===== src/rtl/ultrasonic_multi_ranger_pkg.sv =====
// Shared types and helpers for the multi-channel ultrasonic ranger.
// Difference arithmetic is done in DIFF_W bits so CNT_W-wide distances never wrap.
package ultrasonic_pkg;

    typedef enum logic [2:0] {
        IDLE,
        TRIG,
        WAIT,
        MEAS,
        RESULT,
        HOLD
    } state_t;

    localparam int DIFF_W = 32;

    function automatic int ch_width(input int num_ch);
        return (num_ch > 1) ? $clog2(num_ch) : 1;
    endfunction

    function automatic logic [DIFF_W-1:0] abs_diff(input logic [DIFF_W-1:0] a,
                                                   input logic [DIFF_W-1:0] b);
        return (a > b) ? (a - b) : (b - a);
    endfunction

endpackage


===== src/rtl/ultrasonic_multi_ranger_echo_conditioner.sv =====
// Per-channel echo conditioning: 2-flop synchroniser, plus a stability filter
// when ECHO_GLITCH_FILTER_EN is defined (both edges delayed by FILT_CYCLES).
module echo_conditioner #(
    parameter int FILT_CYCLES = 4
) (
    input  logic clk,
    input  logic rst_n,
    input  logic echo_raw,
    output logic echo_clean
);

`ifdef ECHO_GLITCH_FILTER_EN
    localparam bit FILT_EN = 1'b1;
`else
    localparam bit FILT_EN = 1'b0;
`endif
    localparam int FILT_LEN = FILT_EN ? FILT_CYCLES : 0;

    logic sync1_reg;
    logic sync2_reg;

    always_ff @(posedge clk or negedge rst_n) begin
        if (!rst_n) begin
            sync1_reg <= 1'b0;
            sync2_reg <= 1'b0;
        end else begin
            sync1_reg <= echo_raw;
            sync2_reg <= sync1_reg;
        end
    end

    generate
        if (FILT_LEN > 0) begin : g_filt
            localparam int FCW = (FILT_LEN > 1) ? $clog2(FILT_LEN) : 1;
            logic           filt_reg;
            logic [FCW-1:0] stable_reg;

            // Level flips only after FILT_LEN consecutive cycles of disagreement.
            always_ff @(posedge clk or negedge rst_n) begin
                if (!rst_n) begin
                    filt_reg   <= 1'b0;
                    stable_reg <= '0;
                end else if (sync2_reg == filt_reg) begin
                    stable_reg <= '0;
                end else if (stable_reg == FCW'(FILT_LEN - 1)) begin
                    filt_reg   <= sync2_reg;
                    stable_reg <= '0;
                end else begin
                    stable_reg <= stable_reg + 1'b1;
                end
            end

            assign echo_clean = filt_reg;
        end else begin : g_nofilt
            assign echo_clean = sync2_reg;
        end
    endgenerate

endmodule


===== src/rtl/ultrasonic_multi_ranger.sv =====
// Round-robin multi-sensor ultrasonic ranger with timeouts and per-channel motion debounce.
// Optional echo glitch filter enabled by defining ECHO_GLITCH_FILTER_EN.
module ultrasonic_multi_ranger
    import ultrasonic_pkg::*;
#(
    parameter int NUM_CH         = 4,
    parameter int CNT_W          = 16,
    parameter int TRIG_CYCLES    = 1000,
    parameter int ECHO_WAIT      = 50000,
    parameter int MAX_COUNT      = 60000,
    parameter int HOLDOFF_CYCLES = 6000,
    parameter int THRESHOLD      = 100,
    parameter int HITS           = 2,
    parameter int FILT_CYCLES    = 4,
    localparam int CH_W          = ch_width(NUM_CH)
) (
    input  logic              clk,
    input  logic              rst_n,
    input  logic              enable,
    input  logic [NUM_CH-1:0] echo,
    output logic [NUM_CH-1:0] trigger,
    output logic              dist_valid,
    output logic [CH_W-1:0]   dist_ch,
    output logic [CNT_W-1:0]  dist_value,
    output logic              dist_timeout,
    output logic [NUM_CH-1:0] motion,
    output logic              busy
);

    localparam logic [CNT_W-1:0] TRIG_LAST = CNT_W'(TRIG_CYCLES - 1);
    localparam logic [CNT_W-1:0] WAIT_LAST = CNT_W'(ECHO_WAIT - 1);
    localparam logic [CNT_W-1:0] MEAS_LAST = CNT_W'(MAX_COUNT - 1);
    localparam logic [CNT_W-1:0] COUNT_MAX = CNT_W'(MAX_COUNT);
    localparam logic [CNT_W-1:0] HOLD_LAST = CNT_W'(HOLDOFF_CYCLES - 1);
    localparam logic [CH_W-1:0]  CH_LAST   = CH_W'(NUM_CH - 1);
    localparam logic [3:0]       HITS_V    = 4'(HITS);

    logic [NUM_CH-1:0] echo_sync;

    genvar gi;
    generate
        for (gi = 0; gi < NUM_CH; gi++) begin : g_cond
            echo_conditioner #(
                .FILT_CYCLES(FILT_CYCLES)
            ) u_cond (
                .clk       (clk),
                .rst_n     (rst_n),
                .echo_raw  (echo[gi]),
                .echo_clean(echo_sync[gi])
            );
        end
    endgenerate

    state_t            state_reg, state_next;
    logic [CH_W-1:0]   ch_reg, ch_next;
    logic [CNT_W-1:0]  cnt_reg, cnt_next;
    logic              timeout_reg, timeout_next;
    logic              echo_act;
    logic              result_load;
    logic [NUM_CH-1:0] trig_next;

    assign echo_act    = echo_sync[ch_reg];
    assign result_load = (state_next == RESULT);

    always_ff @(posedge clk or negedge rst_n) begin
        if (!rst_n) begin
            state_reg   <= IDLE;
            ch_reg      <= '0;
            cnt_reg     <= '0;
            timeout_reg <= 1'b0;
        end else begin
            state_reg   <= state_next;
            ch_reg      <= ch_next;
            cnt_reg     <= cnt_next;
            timeout_reg <= timeout_next;
        end
    end

    // One counter serves as trigger timer, wait timer, echo width and holdoff timer.
    always_comb begin
        state_next   = state_reg;
        ch_next      = ch_reg;
        cnt_next     = cnt_reg;
        timeout_next = timeout_reg;
        case (state_reg)
            IDLE: begin
                if (enable) begin
                    state_next = TRIG;
                    cnt_next   = '0;
                end
            end
            TRIG: begin
                if (cnt_reg == TRIG_LAST) begin
                    state_next = WAIT;
                    cnt_next   = '0;
                end else begin
                    cnt_next = cnt_reg + 1'b1;
                end
            end
            WAIT: begin
                if (echo_act) begin
                    state_next   = MEAS;
                    cnt_next     = CNT_W'(1);
                    timeout_next = 1'b0;
                end else if (cnt_reg == WAIT_LAST) begin
                    state_next   = RESULT;
                    cnt_next     = COUNT_MAX;
                    timeout_next = 1'b1;
                end else begin
                    cnt_next = cnt_reg + 1'b1;
                end
            end
            MEAS: begin
                if (!echo_act) begin
                    state_next = RESULT;
                end else begin
                    cnt_next = cnt_reg + 1'b1;
                    if (cnt_reg == MEAS_LAST) begin
                        state_next   = RESULT;
                        timeout_next = 1'b1;
                    end
                end
            end
            RESULT: begin
                state_next = HOLD;
                cnt_next   = '0;
            end
            HOLD: begin
                if (cnt_reg == HOLD_LAST) begin
                    cnt_next   = '0;
                    ch_next    = (ch_reg == CH_LAST) ? '0 : ch_reg + 1'b1;
                    state_next = enable ? TRIG : IDLE;
                end else begin
                    cnt_next = cnt_reg + 1'b1;
                end
            end
            default: state_next = IDLE;
        endcase
    end

    always_comb begin
        trig_next = '0;
        if (state_next == TRIG) begin
            trig_next[ch_next] = 1'b1;
        end
    end

    logic [NUM_CH-1:0] trigger_reg;
    logic              busy_reg;
    logic              dist_valid_reg;
    logic [CH_W-1:0]   dist_ch_reg;
    logic [CNT_W-1:0]  dist_value_reg;
    logic              dist_timeout_reg;

    // Outputs are registered from next-state values so they line up with the state register.
    always_ff @(posedge clk or negedge rst_n) begin
        if (!rst_n) begin
            trigger_reg      <= '0;
            busy_reg         <= 1'b0;
            dist_valid_reg   <= 1'b0;
            dist_ch_reg      <= '0;
            dist_value_reg   <= '0;
            dist_timeout_reg <= 1'b0;
        end else begin
            trigger_reg    <= trig_next;
            busy_reg       <= (state_next != IDLE);
            dist_valid_reg <= result_load;
            if (result_load) begin
                dist_ch_reg      <= ch_reg;
                dist_value_reg   <= cnt_next;
                dist_timeout_reg <= timeout_next;
            end
        end
    end

    generate
        for (gi = 0; gi < NUM_CH; gi++) begin : g_motion
            logic [CNT_W-1:0] prev_dist_reg;
            logic             prev_valid_reg;
            logic [3:0]       hit_reg;
            logic [3:0]       hit_next;
            logic             motion_reg;
            logic             upd;
            logic             over;

            assign upd  = result_load && !timeout_next && (ch_reg == CH_W'(gi));
            assign over = abs_diff(DIFF_W'(cnt_next), DIFF_W'(prev_dist_reg)) > DIFF_W'(THRESHOLD);
            assign hit_next = !over ? 4'd0 :
                              (hit_reg == HITS_V) ? HITS_V : hit_reg + 4'd1;

            always_ff @(posedge clk or negedge rst_n) begin
                if (!rst_n) begin
                    prev_dist_reg  <= '0;
                    prev_valid_reg <= 1'b0;
                    hit_reg        <= '0;
                    motion_reg     <= 1'b0;
                end else if (upd) begin
                    prev_dist_reg <= cnt_next;
                    if (!prev_valid_reg) begin
                        prev_valid_reg <= 1'b1;
                    end else begin
                        hit_reg    <= hit_next;
                        motion_reg <= (hit_next == HITS_V);
                    end
                end
            end

            assign motion[gi] = motion_reg;
        end
    endgenerate

    assign trigger      = trigger_reg;
    assign busy         = busy_reg;
    assign dist_valid   = dist_valid_reg;
    assign dist_ch      = dist_ch_reg;
    assign dist_value   = dist_value_reg;
    assign dist_timeout = dist_timeout_reg;

endmodule


===== config.mk =====
export PLATFORM = asap7
export DESIGN_NAME = ultrasonic_multi_ranger
export DESIGN_NICKNAME = d
export VERILOG_FILES = /design/src/rtl/ultrasonic_multi_ranger_pkg.sv /design/src/rtl/ultrasonic_multi_ranger_echo_conditioner.sv /design/src/rtl/ultrasonic_multi_ranger.sv
export SDC_FILE = /design/constraint.sdc
export NUM_CORES = 1
export LEC_CHECK = 0
export BUFFER_PORTS_ARGS = -buffer_cell BUFx2_ASAP7_75t_R
export CAP_MARGIN = 20
export CORE_MARGIN = 1
export CORE_UTILIZATION = 45
export CORNER = WC
export CTS_BUF_LIST = BUFx4_ASAP7_75t_R BUFx8_ASAP7_75t_R BUFx16f_ASAP7_75t_R
export DETAILED_ROUTE_END_ITERATION = 10
export PLACE_DENSITY = 0.61
export SLEW_MARGIN = 40
export SYNTH_ARGS = -nofsm -noshare
export SYNTH_HDL_FRONTEND = slang
export SYNTH_SLANG_ARGS = --single-unit

===== constraint.sdc =====
# times in ps, capacitances in fF
create_clock -name clk -period 1250 [get_ports clk]
set_input_delay 250 -clock clk [delete_from_list [all_inputs] [get_ports clk]]
set_output_delay 250 -clock clk [all_outputs]
set_load 0.5 [all_outputs]

===== asap7_excerpts/config.mk =====
# Excerpt of asap7/config.mk
# A value set with ?= is a default, which the design's own settings replace.
export DONT_USE_CELLS          = *x1p*_ASAP7* *xp*_ASAP7*
export DONT_USE_CELLS          += SDF* ICG*
export PLACE_DENSITY ?= 0.60
export MIN_ROUTING_LAYER       ?= M2
export MIN_CLK_ROUTING_LAYER   ?= M4
export MAX_ROUTING_LAYER       ?= M7

===== asap7_excerpts/tech.lef =====
# Excerpt of asap7/lef/asap7_tech_1x_201209.lef
LAYER M1
  TYPE ROUTING ;
  DIRECTION VERTICAL ;
  PITCH 0.036 ;
  WIDTH 0.018 ;
END M1
LAYER M2
  TYPE ROUTING ;
  DIRECTION HORIZONTAL ;
  WIDTH 0.018 ;
  PITCH 0.045 0.036 ;
END M2
LAYER M3
  TYPE ROUTING ;
  DIRECTION VERTICAL ;
  PITCH 0.036 ;
  WIDTH 0.018 ;
END M3
LAYER M4
  TYPE ROUTING ;
  DIRECTION HORIZONTAL ;
  PITCH 0.048 ;
  WIDTH 0.024 ;
END M4
LAYER M5
  TYPE ROUTING ;
  DIRECTION VERTICAL ;
  PITCH 0.048 ;
  WIDTH 0.024 ;
END M5
LAYER M6
  TYPE ROUTING ;
  DIRECTION HORIZONTAL ;
  PITCH 0.064 ;
  WIDTH 0.032 ;
END M6
LAYER M7
  TYPE ROUTING ;
  DIRECTION VERTICAL ;
  PITCH 0.064 ;
  WIDTH 0.032 ;
  TYPE ROUTING ;
  DIRECTION VERTICAL ;
END M7
# Excerpt of asap7/lef/asap7sc7p5t_28_R_1x_220121a.lef
SITE asap7sc7p5t
  CLASS CORE ;
  SIZE 0.054 BY 0.270 ;
END asap7sc7p5t

===== asap7_excerpts/setRC.tcl =====
# Excerpt of asap7/setRC.tcl
# kohm/um and fF/um, for estimates until the routed wires are extracted.
set_layer_rc -layer M2 -resistance 4.62311E-02 -capacitance 1.84542E-01
set_layer_rc -layer M3 -resistance 3.63251E-02 -capacitance 1.53955E-01
set_layer_rc -layer M4 -resistance 2.03083E-02 -capacitance 1.89434E-01
set_layer_rc -layer M5 -resistance 1.93005E-02 -capacitance 1.71593E-01
set_layer_rc -layer M6 -resistance 1.18619E-02 -capacitance 1.76146E-01
set_layer_rc -layer M7 -resistance 1.25311E-02 -capacitance 1.47030E-01
set_wire_rc -signal -resistance 3.23151E-02 -capacitance 1.73323E-01
set_wire_rc -clock -resistance 5.13971E-02 -capacitance 1.44549E-01

===== asap7_excerpts/cells.lib =====
/* Excerpt of the cell library that the flow read, with its values unchanged. Cells: for some kinds
   of gate, the type with the most instances after synthesis (run 1). It also covers part of the
   worst setup path after layout (run 1). Delay tables are given for some arcs of that path, cut to
   the rows and columns near its slews and loads. Of an arc's conditions, only those that set its
   delay on the path are kept. Further tables are examples, with their first few index points only.
   All files have the units and conditions of the first. Everything else is left out. */
/* asap7/lib/NLDM/asap7sc7p5t_AO_RVT_SS_nldm_211120.lib.gz */
library (asap7sc7p5t_AO_RVT_SS_nldm_211120) {
  delay_model : table_lookup;
  capacitive_load_unit (1,ff);
  leakage_power_unit : "1pW";
  time_unit : "1ps";
  voltage_unit : "1V";
  nom_temperature : 100;
  nom_voltage : 0.63;
  operating_conditions (PVT_0P63V_100C) {
    process : 1;
    temperature : 100;
    voltage : 0.63;
  }
  lu_table_template (delay_template_7x7_x1) {
    variable_1 : input_net_transition;
    variable_2 : total_output_net_capacitance;
  }
  cell (AOI211x1_ASAP7_75t_R) {
    area : 0.17496;
    pin (Y) {
      direction : output;
      function : "(!A1 * !B * !C) + (!A2 * !B * !C)";
      timing () {
        related_pin : "A2";
        timing_sense : negative_unate;
        timing_type : combinational;
        cell_fall (delay_template_7x7_x1) {
          index_1 ("40, 80, 160, 320");
          index_2 ("0.72, 1.44, 2.88");
          values ( \
            "32.2798, 38.9052, 51.6994", \
            "43.2358, 51.6039, 65.8534", \
            "58.7944, 70.0529, 88.9804", \
            "81.6399, 96.4363, 121.472" \
          );
        }
      }
    }
    pin (A1) {
      direction : input;
      capacitance : 0.760731;
    }
    pin (A2) {
      direction : input;
      capacitance : 0.842862;
    }
    pin (B) {
      direction : input;
      capacitance : 0.820116;
    }
    pin (C) {
      direction : input;
      capacitance : 0.904409;
    }
  }
}
/* asap7/lib/NLDM/asap7sc7p5t_INVBUF_RVT_SS_nldm_220122.lib.gz */
library (asap7sc7p5t_INVBUF_RVT_SS_nldm_211120) {
  lu_table_template (delay_template_7x7_x1) {
    variable_1 : input_net_transition;
    variable_2 : total_output_net_capacitance;
  }
  cell (INVx1_ASAP7_75t_R) {
    area : 0.04374;
    pin (Y) {
      direction : output;
      function : "!A";
      timing () {
        related_pin : "A";
        timing_sense : negative_unate;
        timing_type : combinational;
        cell_rise (delay_template_7x7_x1) {
          index_1 ("10, 20, 40, 80, 160");
          index_2 ("5.76, 11.52");
          values ( \
            "44.1006, 80.8881", \
            "47.7034, 84.4857", \
            "55.3468, 92.0173", \
            "70.5385, 107.323", \
            "96.2208, 137.845" \
          );
        }
      }
    }
    pin (A) {
      direction : input;
      capacitance : 0.578766;
    }
  }
}
/* asap7/lib/NLDM/asap7sc7p5t_OA_RVT_SS_nldm_211120.lib.gz */
library (asap7sc7p5t_OA_RVT_SS_nldm_211120) {
  lu_table_template (delay_template_7x7_x1) {
    variable_1 : input_net_transition;
    variable_2 : total_output_net_capacitance;
  }
  cell (OA211x2_ASAP7_75t_R) {
    area : 0.11664;
    pin (Y) {
      direction : output;
      function : "(A1 * B * C) + (A2 * B * C)";
      timing () {
        related_pin : "C";
        timing_sense : positive_unate;
        timing_type : combinational;
        when : "(A1 * A2 * B)";
        cell_fall (delay_template_7x7_x1) {
          index_1 ("80, 160");
          index_2 ("1.44, 2.88");
          values ( \
            "82.7357, 88.9136", \
            "109.168, 115.834" \
          );
        }
      }
    }
    pin (A1) {
      direction : input;
      capacitance : 0.452518;
    }
    pin (A2) {
      direction : input;
      capacitance : 0.481403;
    }
    pin (B) {
      direction : input;
      capacitance : 0.364942;
    }
    pin (C) {
      direction : input;
      capacitance : 0.375156;
    }
  }
  cell (OA21x2_ASAP7_75t_R) {
    area : 0.10206;
    leakage_power () {
      value : 2495.68;
    }
    pin (Y) {
      direction : output;
      function : "(A1 * B) + (A2 * B)";
    }
    pin (A1) {
      direction : input;
      capacitance : 0.513005;
    }
    pin (A2) {
      direction : input;
      capacitance : 0.542924;
    }
    pin (B) {
      direction : input;
      capacitance : 0.531608;
    }
  }
}
/* asap7/lib/NLDM/asap7sc7p5t_SEQ_RVT_SS_nldm_220123.lib */
library (asap7sc7p5t_SEQ_RVT_SS_nldm_220123) {
  lu_table_template (delay_template_7x7) {
    variable_1 : input_net_transition;
    variable_2 : total_output_net_capacitance;
  }
  power_lut_template (passive_power_template_7x1) {
    variable_1 : input_transition_time;
  }
  cell (DFFASRHQNx1_ASAP7_75t_R) {
    area : 0.37908;
    leakage_power () {
      value : 4004.39;
    }
    pin (QN) {
      direction : output;
      function : "IQN";
      timing () {
        related_pin : "CLK";
        timing_sense : non_unate;
        timing_type : rising_edge;
        cell_fall (delay_template_7x7) {
          index_1 ("20, 40, 80");
          index_2 ("0.72, 1.44, 2.88");
          values ( \
            "85.879, 95.2297, 109.433", \
            "92.7843, 102.134, 116.347", \
            "103.8, 113.186, 127.4" \
          );
        }
      }
    }
    pin (CLK) {
      direction : input;
      capacitance : 0.433982;
      internal_power () {
        when : "(!D * !RESETN * !SETN * !QN)";
        rise_power (passive_power_template_7x1) {
          index_1 ("5, 10, 20");
          values ( \
            "0.212268, 0.210696, 0.208206" \
          );
        }
      }
    }
    pin (D) {
      direction : input;
      capacitance : 0.527811;
    }
    pin (RESETN) {
      direction : input;
      capacitance : 0.704025;
    }
    pin (SETN) {
      direction : input;
      capacitance : 1.02641;
    }
    ff (IQN,IQNN) {
      clear : "!SETN";
      clocked_on : "CLK";
      next_state : "!D";
      preset : "!RESETN";
    }
  }
}
/* asap7/lib/NLDM/asap7sc7p5t_SIMPLE_RVT_SS_nldm_211120.lib.gz */
library (asap7sc7p5t_SIMPLE_RVT_SS_nldm_211120) {
  lu_table_template (delay_template_7x7_x1) {
    variable_1 : input_net_transition;
    variable_2 : total_output_net_capacitance;
  }
  cell (AND4x1_ASAP7_75t_R) {
    area : 0.10206;
    pin (Y) {
      direction : output;
      function : "(A * B * C * D)";
      timing () {
        related_pin : "B";
        timing_sense : positive_unate;
        timing_type : combinational;
        cell_fall (delay_template_7x7_x1) {
          index_1 ("5, 10, 20, 40");
          index_2 ("1.44, 2.88, 5.76");
          values ( \
            "25.6293, 32.9361, 47.0276", \
            "27.4384, 34.7669, 48.8725", \
            "31.1112, 38.4477, 52.5614", \
            "37.4677, 44.839, 58.9831" \
          );
        }
      }
    }
    pin (A) {
      direction : input;
      capacitance : 0.553061;
    }
    pin (B) {
      direction : input;
      capacitance : 0.510941;
    }
    pin (C) {
      direction : input;
      capacitance : 0.507309;
    }
    pin (D) {
      direction : input;
      capacitance : 0.526481;
    }
  }
  cell (NAND2x1_ASAP7_75t_R) {
    area : 0.08748;
    leakage_power () {
      value : 1019.9;
    }
    pin (Y) {
      direction : output;
      function : "(!A) + (!B)";
    }
    pin (A) {
      direction : input;
      capacitance : 0.924899;
    }
    pin (B) {
      direction : input;
      capacitance : 0.924444;
    }
  }
  cell (OR4x1_ASAP7_75t_R) {
    area : 0.10206;
    pin (Y) {
      direction : output;
      function : "(A) + (B) + (C) + (D)";
      timing () {
        related_pin : "D";
        timing_sense : positive_unate;
        timing_type : combinational;
        cell_fall (delay_template_7x7_x1) {
          index_1 ("10, 20, 40");
          index_2 ("0.72, 1.44, 2.88");
          values ( \
            "57.9101, 64.2198, 74.318", \
            "59.705, 66.0229, 76.118", \
            "62.8918, 69.2171, 79.3043" \
          );
        }
      }
    }
    pin (A) {
      direction : input;
      capacitance : 0.553988;
    }
    pin (B) {
      direction : input;
      capacitance : 0.50988;
    }
    pin (C) {
      direction : input;
      capacitance : 0.505853;
    }
    pin (D) {
      direction : input;
      capacitance : 0.524946;
    }
  }
}

The excerpt's cells in the synthesized netlist (run 1).
Cells by type: NAND2x1 (count 158, area of all instances 13.822 sq um); OA21x2 (count 144, area of all instances 14.697 sq um); DFFASRHQNx1 (count 143, area of all instances 54.208 sq um); INVx1 (count 138, area of all instances 6.036 sq um); OA211x2 (count 43, area of all instances 5.016 sq um); OR4x1 (count 42, area of all instances 4.287 sq um); AND4x1 (count 27, area of all instances 2.756 sq um); AOI211x1 (count 15, area of all instances 2.624 sq um); other types (36) (count 949, area of all instances 106.901 sq um); all cells (count 1659, area of all instances 210.346 sq um).

Slew, load and delay along the final worst setup path (run 1). Loads are pin plus wire capacitance. Wire resistance can move a delay away from a plain table lookup.

Path type: reg2reg. Launch clock arrival: 119.4 ps.

Arc by arc: DFFASRHQNx1 (pins CLK to QN, transitions rise to fall, input wire delay 0.0 ps, input slew 20.2 ps, load capacitance 1.14 fF, arc delay 91.4 ps, arrival at the output 210.7 ps); INVx1 (pins A to Y, transitions fall to rise, input wire delay 0.1 ps, input slew 40.2 ps, load capacitance 8.06 fF, arc delay 69.6 ps, arrival at the output 280.4 ps); AOI211x1 (pins A2 to Y, transitions rise to fall, input wire delay 0.8 ps, input slew 124.6 ps, load capacitance 1.39 fF, arc delay 61.2 ps, arrival at the output 342.4 ps); OR4x1 (pins C to Y, transitions fall to fall, input wire delay 0.1 ps, input slew 64.5 ps, load capacitance 8.96 fF, arc delay 114.3 ps, arrival at the output 456.8 ps); OA21x2 (pins A1 to Y, transitions fall to fall, input wire delay 2.7 ps, input slew 110.1 ps, load capacitance 4.36 fF, arc delay 66.6 ps, arrival at the output 526.1 ps); AO32x1 (pins A3 to Y, transitions fall to fall, input wire delay 0.1 ps, input slew 35.8 ps, load capacitance 2.80 fF, arc delay 65.9 ps, arrival at the output 592.1 ps); OR2x2 (pins B to Y, transitions fall to fall, input wire delay 0.2 ps, input slew 40.0 ps, load capacitance 1.29 fF, arc delay 44.5 ps, arrival at the output 636.8 ps); INVx1 (pins A to Y, transitions fall to rise, input wire delay 0.1 ps, input slew 16.8 ps, load capacitance 7.83 fF, arc delay 59.0 ps, arrival at the output 695.9 ps); BUFx6f (pins A to Y, transitions rise to rise, input wire delay 0.8 ps, input slew 120.6 ps, load capacitance 10.60 fF, arc delay 57.7 ps, arrival at the output 754.4 ps); AO221x1 (pins A2 to Y, transitions rise to rise, input wire delay 2.4 ps, input slew 36.4 ps, load capacitance 3.09 fF, arc delay 62.9 ps, arrival at the output 819.7 ps); AND3x1 (pins A to Y, transitions rise to rise, input wire delay 0.3 ps, input slew 55.3 ps, load capacitance 0.74 fF, arc delay 45.8 ps, arrival at the output 865.8 ps); OR5x1 (pins D to Y, transitions rise to rise, input wire delay 0.1 ps, input slew 21.0 ps, load capacitance 8.52 fF, arc delay 83.7 ps, arrival at the output 949.6 ps); NAND2x1 (pins B to Y, transitions rise to fall, input wire delay 1.0 ps, input slew 133.0 ps, load capacitance 5.69 fF, arc delay 68.5 ps, arrival at the output 1019.1 ps); OA211x2 (pins C to Y, transitions fall to fall, input wire delay 0.3 ps, input slew 83.9 ps, load capacitance 0.59 fF, arc delay 80.4 ps, arrival at the output 1099.7 ps); OA211x2 (pins A2 to Y, transitions fall to fall, input wire delay 0.1 ps, input slew 20.6 ps, load capacitance 0.67 fF, arc delay 49.4 ps, arrival at the output 1149.1 ps); AND4x1 (pins C to Y, transitions fall to fall, input wire delay 0.1 ps, input slew 20.3 ps, load capacitance 0.76 fF, arc delay 28.3 ps, arrival at the output 1177.5 ps); AND4x1 (pins B to Y, transitions fall to fall, input wire delay 0.1 ps, input slew 13.3 ps, load capacitance 2.96 fF, arc delay 36.1 ps, arrival at the output 1213.7 ps); OR4x1 (pins D to Y, transitions fall to fall, input wire delay 0.6 ps, input slew 36.1 ps, load capacitance 1.31 fF, arc delay 67.4 ps, arrival at the output 1281.7 ps); OAI21x1 (pins B to Y, transitions fall to rise, input wire delay 0.1 ps, input slew 29.2 ps, load capacitance 0.62 fF, arc delay 14.5 ps, arrival at the output 1296.3 ps).

Arrival: 1296.4 ps. Required time: 1332.5 ps. Setup slack: 36.1 ps.

==> key figures, run 1 <==
Global routing
  – Overflow after GRT: 0
  – Vias in the first global route: 14,120
  – M3 usage: 0.236
  – M4 GRT Util: 0.0255
  – GRT M2 Usage: 0.281
  – Tot GR Track Use: 0.117
  – First-pass GRT wire length: 8.16 mm
  – Pin count of the biggest net entering global routing: 65
  – Busiest grt layer: M2

Placement
  – DP Cell Count: 1,967
  – Routability cong.: 0.651
  – Count of input and output buffers: 35
  – DP Wirelength: 4.32 mm
  – DP Area: 222 um2

Min path
  – Worst Hold Class: register to register

Timing
  – RSZ-0062 raised after global routing: false
  – Fin. max-slew vios: 0
  – Max Fclk: 0.824 GHz
  – Worst slew pin tran: 178 ps
  – Worst clock skew: 11.4 ps
  – Endpoints failing setup: 0
  – Setup TNS: 0 ps
  – Final worst path period need: 1214 ps
  – Final Hold Viols: 0
  – Final hold slack: 67.9 ps
  – Tcrit/Tclk final: 0.971
  – Max-slew headroom: 0.442

Detailed routing
  – DR WL/cell: 2.72 um
  – Remaining DRCs: 0
  – Drt total wl: 5.46 mm
  – Via density: 8.42
  – Starting DRT DRC Count: 448
  – Final ANT Viol Nets: 0
  – Initial DRT Pass Iterations: 4
  – Vias post-DR: 16,863

CTS
  – Post-CTS Setup Bufs: 0
  – CTS Buf Count: 17
  – CTS max path bufs: 2
  – Clock Latency Late Sink: 121 ps
  – Cts hold-fix bufs: 0
  – Clock root cell: BUFx8
  – # resized after CTS: 0
  – CTS tree: built
  – Reg clk slew, reported paths: 21 ps
  – # H-tree levels: 4
  – CTS sink cnt: 143

Pwr
  – Clk pwr share: 0.233
  – Leakage: 2.80 uW
  – Final Total Pwr: 591 uW
  – PwrDens: 2550 mW/mm2
  – Logic pwr share: 0.642
  – P_sw: 253 uW
  – Sw Share: 0.427
  – Share of power burned in registers: 0.125
  – P_int: 336 uW
  – Maximum vdd drop: 1.11 mV

Floorplanning
  – Chip width: 23.6 um
  – Die Span Y: 23.6 um
  – Core area: 460 um2
  – Die area: 558 um2
  – Rows: 79
  – IO Count: 36
  – Initial Util: 0.458

Yosys
  – Syn Inst Count: 1,659
  – Sequential share of the synthesized area: 0.258
  – Syn_area_per_cell: 0.127 um2
  – Top_reg_cell synth: DFFASRHQNx1
  – Post-synthesis register bit count: 143
  – Syn Std Cell Area: 210 um2
  – Cell variety after synth: 44
  – FFs w/ async S/R, synth: 1.00
  – Yosys warnings: 1

Critical path
  – Crit path from: ch_reg[1]
  – Setup crit end: g_motion[1].hit_reg[1]
  – Crit. End Element: register
  – CP Class: register to register
  – RR Startpoint: ch_reg[1]
  – Worst reg-to-reg setup slack: 36 ps
  – Worst Path Max Fanout: 13
  – WP data arrival: 1296 ps
  – Worst reg2reg path depth: 18
  – Critical R2R Capture: g_motion[1].hit_reg[1]
  – Worst Setup Start Kind: register
  – Critical Path RT: 1332 ps

Layout
  – Most frequent cells in the layout: NAND2x1, OA21x2, DFFASRHQNx1, TIEHIx1, INVx1
  – Leading cell type in the layout, fill and taps excluded: NAND2x1
  – Area Overhead vs Synth: 10.2%
  – Antenna diodes: 0
  – Final Cell Area: 232 um2
  – Non-Filler Instances: 2,003
  – Nets@finish: 1,839
  – Fraction of layout cells with a size suffix above 1: 0.363
  – Max FFs per register: 64

Job
  – Max-Cap Viols: 0

Outcome
  – Status: finished clean
[per-stage QoR]
step                 util  worst slack [ps]
floorplan               -              42.2
global placement    0.483              14.1
detailed placement  0.484              8.73
CTS                 0.502              42.5
global route        0.504              2.17
finish              0.504              36.1
[critical path: stages, from the launching register on]
cell	delay, ps
DFFASRHQNx1	91
INVx1	70
AOI211x1	61
OR4x1	114
OA21x2	67
AO32x1	66
OR2x2	44
INVx1	59
BUFx6f	58
AO221x1	63
AND3x1	46
OR5x1	84
NAND2x1	69
OA211x2	80
OA211x2	49
AND4x1	28
AND4x1	36
OR4x1	67
OAI21x1	15
[routing by layer]
metal,share of wire,vias up,wire length [um]
M1,-,6154,-
M2,0.39,9577,2140
M3,0.50,1043,2700
M4,0.089,87,488
M5,0.022,2,120
M6,0,0,0
M7,0,-,0
[power by group through the flow]
| stage | clock (uW) | combinational [uW] | sequential, uW |
|---|---|---|---|
| after floorplan | 0 | 326 | 73.4 |
| after global placement | 0 | 374 | 75.0 |
| after detailed placement | 0 | 376 | 75.0 |
| after CTS | 139 | 377 | 73.6 |
| after global routing | 144 | 395 | 73.9 |
| final | 138 | 380 | 73.8 |
[synthesized netlist by cell type (30+ instances only)]
library cell    n  area share
XNOR2x2        85       0.065
AOI21x1        30       0.017
OR4x1          42       0.020
DFFASRHQNx1   143        0.26
AO221x1        32       0.022
OA21x2        144       0.070
AND3x1         76       0.032
BUFx2          77       0.027
INVx1         138       0.029
NAND2x1       158       0.066
AO21x1        112       0.047
AND2x2         91       0.038
OA211x2        43       0.024
MAJx2          58       0.036
OR3x1          82       0.034
NOR2x1         60       0.025
OR2x2          45       0.019
OAI21x1        32       0.018
[logic make-up after synthesis]
| kind of cell | Yosys count | synth area share |
|---|---|---|
| other | 1 | 0.000208 |
| AO/OA/AOI/OAI | 503 | 0.290 |
| XOR/XNOR | 111 | 0.0846 |
| adder cells (fa/ha/maj) | 58 | 0.0362 |
| AND/OR/NAND/NOR | 618 | 0.272 |
| buffers and inverters | 225 | 0.0596 |
| flip-flops | 143 | 0.258 |
[final cells by class]
class                      instances  area [um2]
clock buffer                      17        5.31
sequential                       143        54.2
inverter                         140        6.18
fill                            2411         228
tie                              143        6.25
clock inverter                    15        3.13
timing repair buffer              97        8.47
multi-input combinational       1290         144
tap                              158        4.61
[worst min path at each step]
| stage | startpoint | endpoint | slack (ps) | cells past startpoint |
|---|---|---|---|---|
| 2_1_floorplan | g_cond[0].u_cond.sync1_reg | g_cond[0].u_cond.echo_clean | 67 | 1 |
| 3_3_place_gp | g_cond[0].u_cond.sync1_reg | g_cond[0].u_cond.echo_clean | 67 | 1 |
| 3_5_place_dp | g_cond[0].u_cond.sync1_reg | g_cond[0].u_cond.echo_clean | 69 | 1 |
| 4_1_cts | g_cond[0].u_cond.sync1_reg | g_cond[0].u_cond.echo_clean | 69 | 1 |
| 5_1_grt | g_cond[0].u_cond.sync1_reg | g_cond[0].u_cond.echo_clean | 70 | 1 |
| 6_report | g_cond[0].u_cond.sync1_reg | g_cond[0].u_cond.echo_clean | 68 | 1 |
(Power assumes the default switching activity.)
==> inputs of run 2 (changes only) <==
--- a/config.mk
+++ b/config.mk
@@ -10,7 +10,7 @@
 export CORE_MARGIN = 1
 export CORE_UTILIZATION = 45
 export CORNER = WC
-export CTS_BUF_LIST = BUFx4_ASAP7_75t_R BUFx8_ASAP7_75t_R BUFx16f_ASAP7_75t_R
+export CTS_BUF_LIST = BUFx4_ASAP7_75t_R
 export DETAILED_ROUTE_END_ITERATION = 10
 export PLACE_DENSITY = 0.61
 export SLEW_MARGIN = 40
==> run 2 against run 1 <==
Die area is the same. Fmax barely moved. Global-route usage barely moved. Critical path type unchanged. Clock skew grew 0.48 ps. Clock power decreased by 44%.
==> key figures, run 2 (same netlist as run 1, synthesis figures left out) <==
Floorplanning
  – Chip width: 23.6 um
  – Initial Util: 0.458
  – Die Span Y: 23.6 um
  – Rows: 79
  – IO Count: 36
  – Die area: 558 um2
  – Core area: 460 um2

Timing
  – Max Fclk: 0.824 GHz
  – Tcrit/Tclk final: 0.971
  – Worst slew pin tran: 179 ps
  – Max-slew headroom: 0.442
  – Final Hold Viols: 0
  – Final worst path period need: 1214 ps
  – RSZ-0062 raised after global routing: false
  – Endpoints failing setup: 0
  – Setup TNS: 0 ps
  – Fin. max-slew vios: 0
  – Worst clock skew: 11.9 ps

Global routing
  – Vias in the first global route: 14,132
  – Overflow after GRT: 0
  – Tot GR Track Use: 0.117
  – First-pass GRT wire length: 8.17 mm
  – Pin count of the biggest net entering global routing: 65

Critical path
  – Crit path largest cell delay: 100 ps
  – CP dominant cell by count: INVx1
  – RR Startpoint: ch_reg[1]
  – WP data arrival: 1336 ps
  – CP max stage cell: OR5x1
  – Critical Path RT: 1372 ps
  – Critical path cell sequence: INVx1 > AO211x2 > AND3x1 > OR3x1 > OAI22x1 > AO21x1 > INVx1 > BUFx3 > XNOR2x2 > AND4x1 > AOI221x1 > INVx1 > OR5x1 > OA21x2 > OR4x1 > OR5x1 > AO21x1 > AO32x1
  – Worst Setup Start Kind: register
  – Worst reg-to-reg setup slack: 36 ps
  – CP bufs+invs: 4
  – CP Depth: 18
  – Worst Path Max Fanout: 12
  – CP delay by family, top: simple AND/OR/NAND/NOR gates
  – Crit path from: ch_reg[1]
  – Setup crit end: g_motion[3].hit_reg[3]
  – CP Class: register to register
  – Critical R2R Capture: g_motion[3].hit_reg[3]
  – Worst reg2reg path depth: 18
  – Crit. End Element: register

Pwr
  – PwrDens: 2320 mW/mm2
  – Leakage: 2.71 uW
  – Final Total Pwr: 530 uW
  – Maximum vdd drop: 1.01 mV

CTS
  – # resized after CTS: 0
  – Reg clk slew, reported paths: 43 ps
  – # H-tree levels: 4
  – CTS max path bufs: 2
  – CTS Buf Count: 17
  – Clock Latency Late Sink: 128 ps
  – CTS sink cnt: 143
  – CTS tree: built
  – Cts hold-fix bufs: 0
  – Clock root cell: BUFx4
  – Post-CTS Setup Bufs: 0

Detailed routing
  – M3 WL post-DR: 2.72 mm
  – Wl on M2: 2.14 mm
  – Via density: 8.49
  – Starting DRT DRC Count: 473
  – DR WL/cell: 2.74 um
  – Final ANT Viol Nets: 0
  – M4 WL: 506 um
  – Drt total wl: 5.48 mm
  – Remaining DRCs: 0
  – Initial DRT Pass Iterations: 5
  – Vias post-DR: 17,000

Layout
  – Fraction of layout cells with a size suffix above 1: 0.363
  – Antenna diodes: 0
  – Most frequent cells in the layout: NAND2x1, OA21x2, DFFASRHQNx1, TIEHIx1, INVx1
  – Leading cell type in the layout, fill and taps excluded: NAND2x1
  – Area Overhead vs Synth: 8.46%
  – Max FFs per register: 64
  – Nets@finish: 1,839

Outcome
  – Status: finished clean

Placement
  – Count of input and output buffers: 35
  – DP Wirelength: 4.32 mm
  – Routability cong.: 0.651

Job
  – Max-Cap Viols: 0

Min path
  – Worst Hold Class: register to register
[run 2: how the worst min path moves through the flow]
| stage | startpoint | to | slack, ps | depth (start not counted) |
|---|---|---|---|---|
| after CTS | g_cond[0].u_cond.sync1_reg | g_cond[0].u_cond.echo_clean | 68 | 1 |
| after global placement | g_cond[0].u_cond.sync1_reg | g_cond[0].u_cond.echo_clean | 67 | 1 |
| after floorplan | g_cond[0].u_cond.sync1_reg | g_cond[0].u_cond.echo_clean | 67 | 1 |
| after global routing | g_cond[0].u_cond.sync1_reg | g_cond[0].u_cond.echo_clean | 70 | 1 |
| final | g_cond[0].u_cond.sync1_reg | g_cond[0].u_cond.echo_clean | 68 | 1 |
| after detailed placement | g_cond[0].u_cond.sync1_reg | g_cond[0].u_cond.echo_clean | 69 | 1 |
[run 2: metrics by stage]
stage	utilization	hold WS [ps]	setup slack [ps]	instances	cell area, um2
floorplan	-	67.2	42.2	1801	217
global placement	0.483	67.4	14.1	1965	222
detailed placement	0.484	68.9	8.73	1967	222
CTS	0.495	68.3	43.2	1999	227
global route	0.496	69.7	1.88	2003	228
finish	0.496	67.5	36.1	2003	228
[run 2: metal layers]
layer | share of wire | GRT usage
M6 | 0 | 0
M5 | 0.020 | 0.0254
M3 | 0.50 | 0.236
M4 | 0.092 | 0.0254
M7 | 0 | 0
M2 | 0.39 | 0.282
[run 2: layout make-up]
cell class | instances | area [um2]
Clock buffer | 17 | 1.74
Clock inverter | 15 | 3.13
Tie cell | 143 | 6.25
Sequential cell | 143 | 54.2
Inverter | 140 | 6.18
Tap cell | 158 | 4.61
Fill cell | 2416 | 231
Multi-Input combinational cell | 1290 | 144
Timing Repair Buffer | 97 | 8.47
[run 2: report_power, final]
part           internal, uW  switching, uW  total, uW
clock network          26.5           50.1       76.7
logic                   188            190        380
registers              67.8           4.89       73.0
total                   283            245        530
==> inputs of run 3 (changes only) <==
--- a/config.mk
+++ b/config.mk
@@ -10,7 +10,7 @@
 export CORE_MARGIN = 1
 export CORE_UTILIZATION = 45
 export CORNER = WC
-export CTS_BUF_LIST = BUFx4_ASAP7_75t_R
+export CTS_BUF_LIST = BUFx2_ASAP7_75t_R
 export DETAILED_ROUTE_END_ITERATION = 10
 export PLACE_DENSITY = 0.61
 export SLEW_MARGIN = 40
==> run 3 against run 2 <==
Final cell count unchanged. Critical endpoint unchanged. Clock-buffer cell count unchanged. Flip-flop and latch count unchanged. Fmax about the same.
==> key figures, run 3 (same netlist as run 1, synthesis figures left out) <==
Critical path
  – WP data arrival: 1367 ps
  – RR Startpoint: state_reg[0]
  – Worst reg-to-reg setup slack: 36 ps
  – Worst Path Max Fanout: 12
  – Critical Path RT: 1404 ps
  – Crit. End Element: register
  – CP Class: register to register
  – Worst reg2reg path depth: 18
  – Crit path from: state_reg[0]
  – Worst Setup Start Kind: register
  – Setup crit end: g_motion[3].hit_reg[3]
  – Critical R2R Capture: g_motion[3].hit_reg[3]

Floorplanning
  – Chip width: 23.6 um
  – IO Count: 36
  – Die area: 558 um2
  – Die Span Y: 23.6 um
  – Rows: 79
  – Core area: 460 um2
  – Initial Util: 0.458

Layout
  – Fraction of layout cells with a size suffix above 1: 0.363
  – Most frequent cells in the layout: NAND2x1, OA21x2, DFFASRHQNx1, TIEHIx1, INVx1
  – Nets@finish: 1,839
  – Max FFs per register: 64
  – Antenna diodes: 0
  – Leading cell type in the layout, fill and taps excluded: NAND2x1
  – Area Overhead vs Synth: 8.23%

CTS
  – CTS sink cnt: 143
  – CTS max path bufs: 2
  – Cts hold-fix bufs: 0
  – # H-tree levels: 4
  – CTS tree: built
  – Clock root cell: BUFx2
  – CTS Buf Count: 17
  – Reg clk slew, reported paths: 71 ps
  – Clock Latency Late Sink: 157 ps

Pwr
  – Leakage: 2.70 uW
  – Maximum vdd drop: 1.04 mV
  – PwrDens: 2290 mW/mm2

Timing
  – Max Fclk: 0.824 GHz
  – Fin. max-slew vios: 0
  – Worst slew pin tran: 183 ps
  – Final hold slack: 65.5 ps
  – Final worst path period need: 1214 ps
  – Setup TNS: 0 ps
  – Max-slew headroom: 0.429
  – RSZ-0062 raised after global routing: false
  – Endpoints failing setup: 0
  – Worst clock skew: 18.3 ps
  – Final Hold Viols: 0
  – Tcrit/Tclk final: 0.971

Detailed routing
  – DR WL/cell: 2.73 um
  – Via density: 8.50
  – Starting DRT DRC Count: 410
  – Initial DRT Pass Iterations: 4
  – Final ANT Viol Nets: 0
  – Remaining DRCs: 0
  – Vias post-DR: 17,016
  – Drt total wl: 5.47 mm

Min path
  – Worst Hold Class: register to register

Job
  – Max-Cap Viols: 0

Placement
  – Routability cong.: 0.651
  – Count of input and output buffers: 35
  – DP Wirelength: 4.32 mm

Global routing
  – Overflow after GRT: 0
  – Vias in the first global route: 14,119
  – Tot GR Track Use: 0.117
  – First-pass GRT wire length: 8.16 mm
  – Pin count of the biggest net entering global routing: 65

Outcome
  – Status: finished clean
## run 3: cell count changes in the layout (fill, tap and decap cells not counted)
| cell | before | now |
|---|---|---|
| INVx2 | 3 | 4 |
| BUFx4 | 17 | 0 |
| INVx1 | 137 | 136 |
| BUFx2 | 79 | 96 |
## run 3: cell type report
| cell class | instances | area (um2) |
|---|---|---|
| sequential | 143 | 54.2 |
| multi-input combinational | 1290 | 144 |
| tie | 143 | 6.25 |
| timing repair buffer | 97 | 8.47 |
| fill | 2419 | 232 |
| inverter | 140 | 6.20 |
| tap | 158 | 4.61 |
| clock buffer | 17 | 1.24 |
| clock inverter | 15 | 3.13 |
## run 3: metrics by stage
stage / cell area (um2) / instances / util / total power, uW / worst slack, ps
2_1_floorplan: 217 / 1801 / - / 399 / 42.2
6_report: 228 / 2003 / 0.495 / 522 / 36.1
5_1_grt: 228 / 2003 / 0.495 / 543 / 4.63
3_3_place_gp: 222 / 1965 / 0.483 / 449 / 14.1
3_5_place_dp: 222 / 1967 / 0.484 / 451 / 8.73
4_1_cts: 227 / 1999 / 0.494 / 520 / 38.1
## run 3: worst min-delay path by stage
stage	startpoint	to	slack [ps]	cells after the start
2_1_floorplan	g_cond[0].u_cond.sync1_reg	g_cond[0].u_cond.echo_clean	67	1
3_3_place_gp	g_cond[0].u_cond.sync1_reg	g_cond[0].u_cond.echo_clean	67	1
3_5_place_dp	g_cond[0].u_cond.sync1_reg	g_cond[0].u_cond.echo_clean	69	1
4_1_cts	rst_n	g_motion[0].prev_dist_reg[5]	63	1
5_1_grt	rst_n	g_cond[2].u_cond.sync1_reg	49	1
6_report	g_cond[1].u_cond.sync1_reg	g_cond[1].u_cond.echo_clean	65	1
## run 3: per-layer routing
layer / track usage / vias to the layer above / routed length [um]
M1: - / 6154 / -
M2: 0.282 / 9670 / 2130
M3: 0.236 / 1093 / 2710
M4: 0.0255 / 97 / 511
M5: 0.0258 / 2 / 122
M6: 0 / 0 / 0
M7: 0 / - / 0
## run 3: worst max-delay path, stage by stage, from the launching register on
cell and delay (ps):
DFFASRHQNx1 148, INVx1 76, AND3x1 93, OA31x2 63, OR3x1 66, OAI22x1 33, AO21x1 50, INVx1 39
BUFx3 62, XNOR2x2 70, AND4x1 36, AOI221x1 61, INVx1 59, OR5x1 71, OA21x2 30, OR4x1 58
OR5x1 100, AO21x1 45, AO32x1 44
## run 3: timing repair
item / in CTS / in global routing
setup buffers: 0 / 0
gates resized for setup: 0 / 1
endpoints found under the setup margin: 0 / 2
## run 3: where the power goes
part | leakage [uW] | total, uW | internal, uW | switching (uW)
clock network | 0.0464 | 69.3 | 19.2 | 50.1
logic | 2.38 | 380 | 188 | 189
registers | 0.279 | 72.9 | 67.8 | 4.88
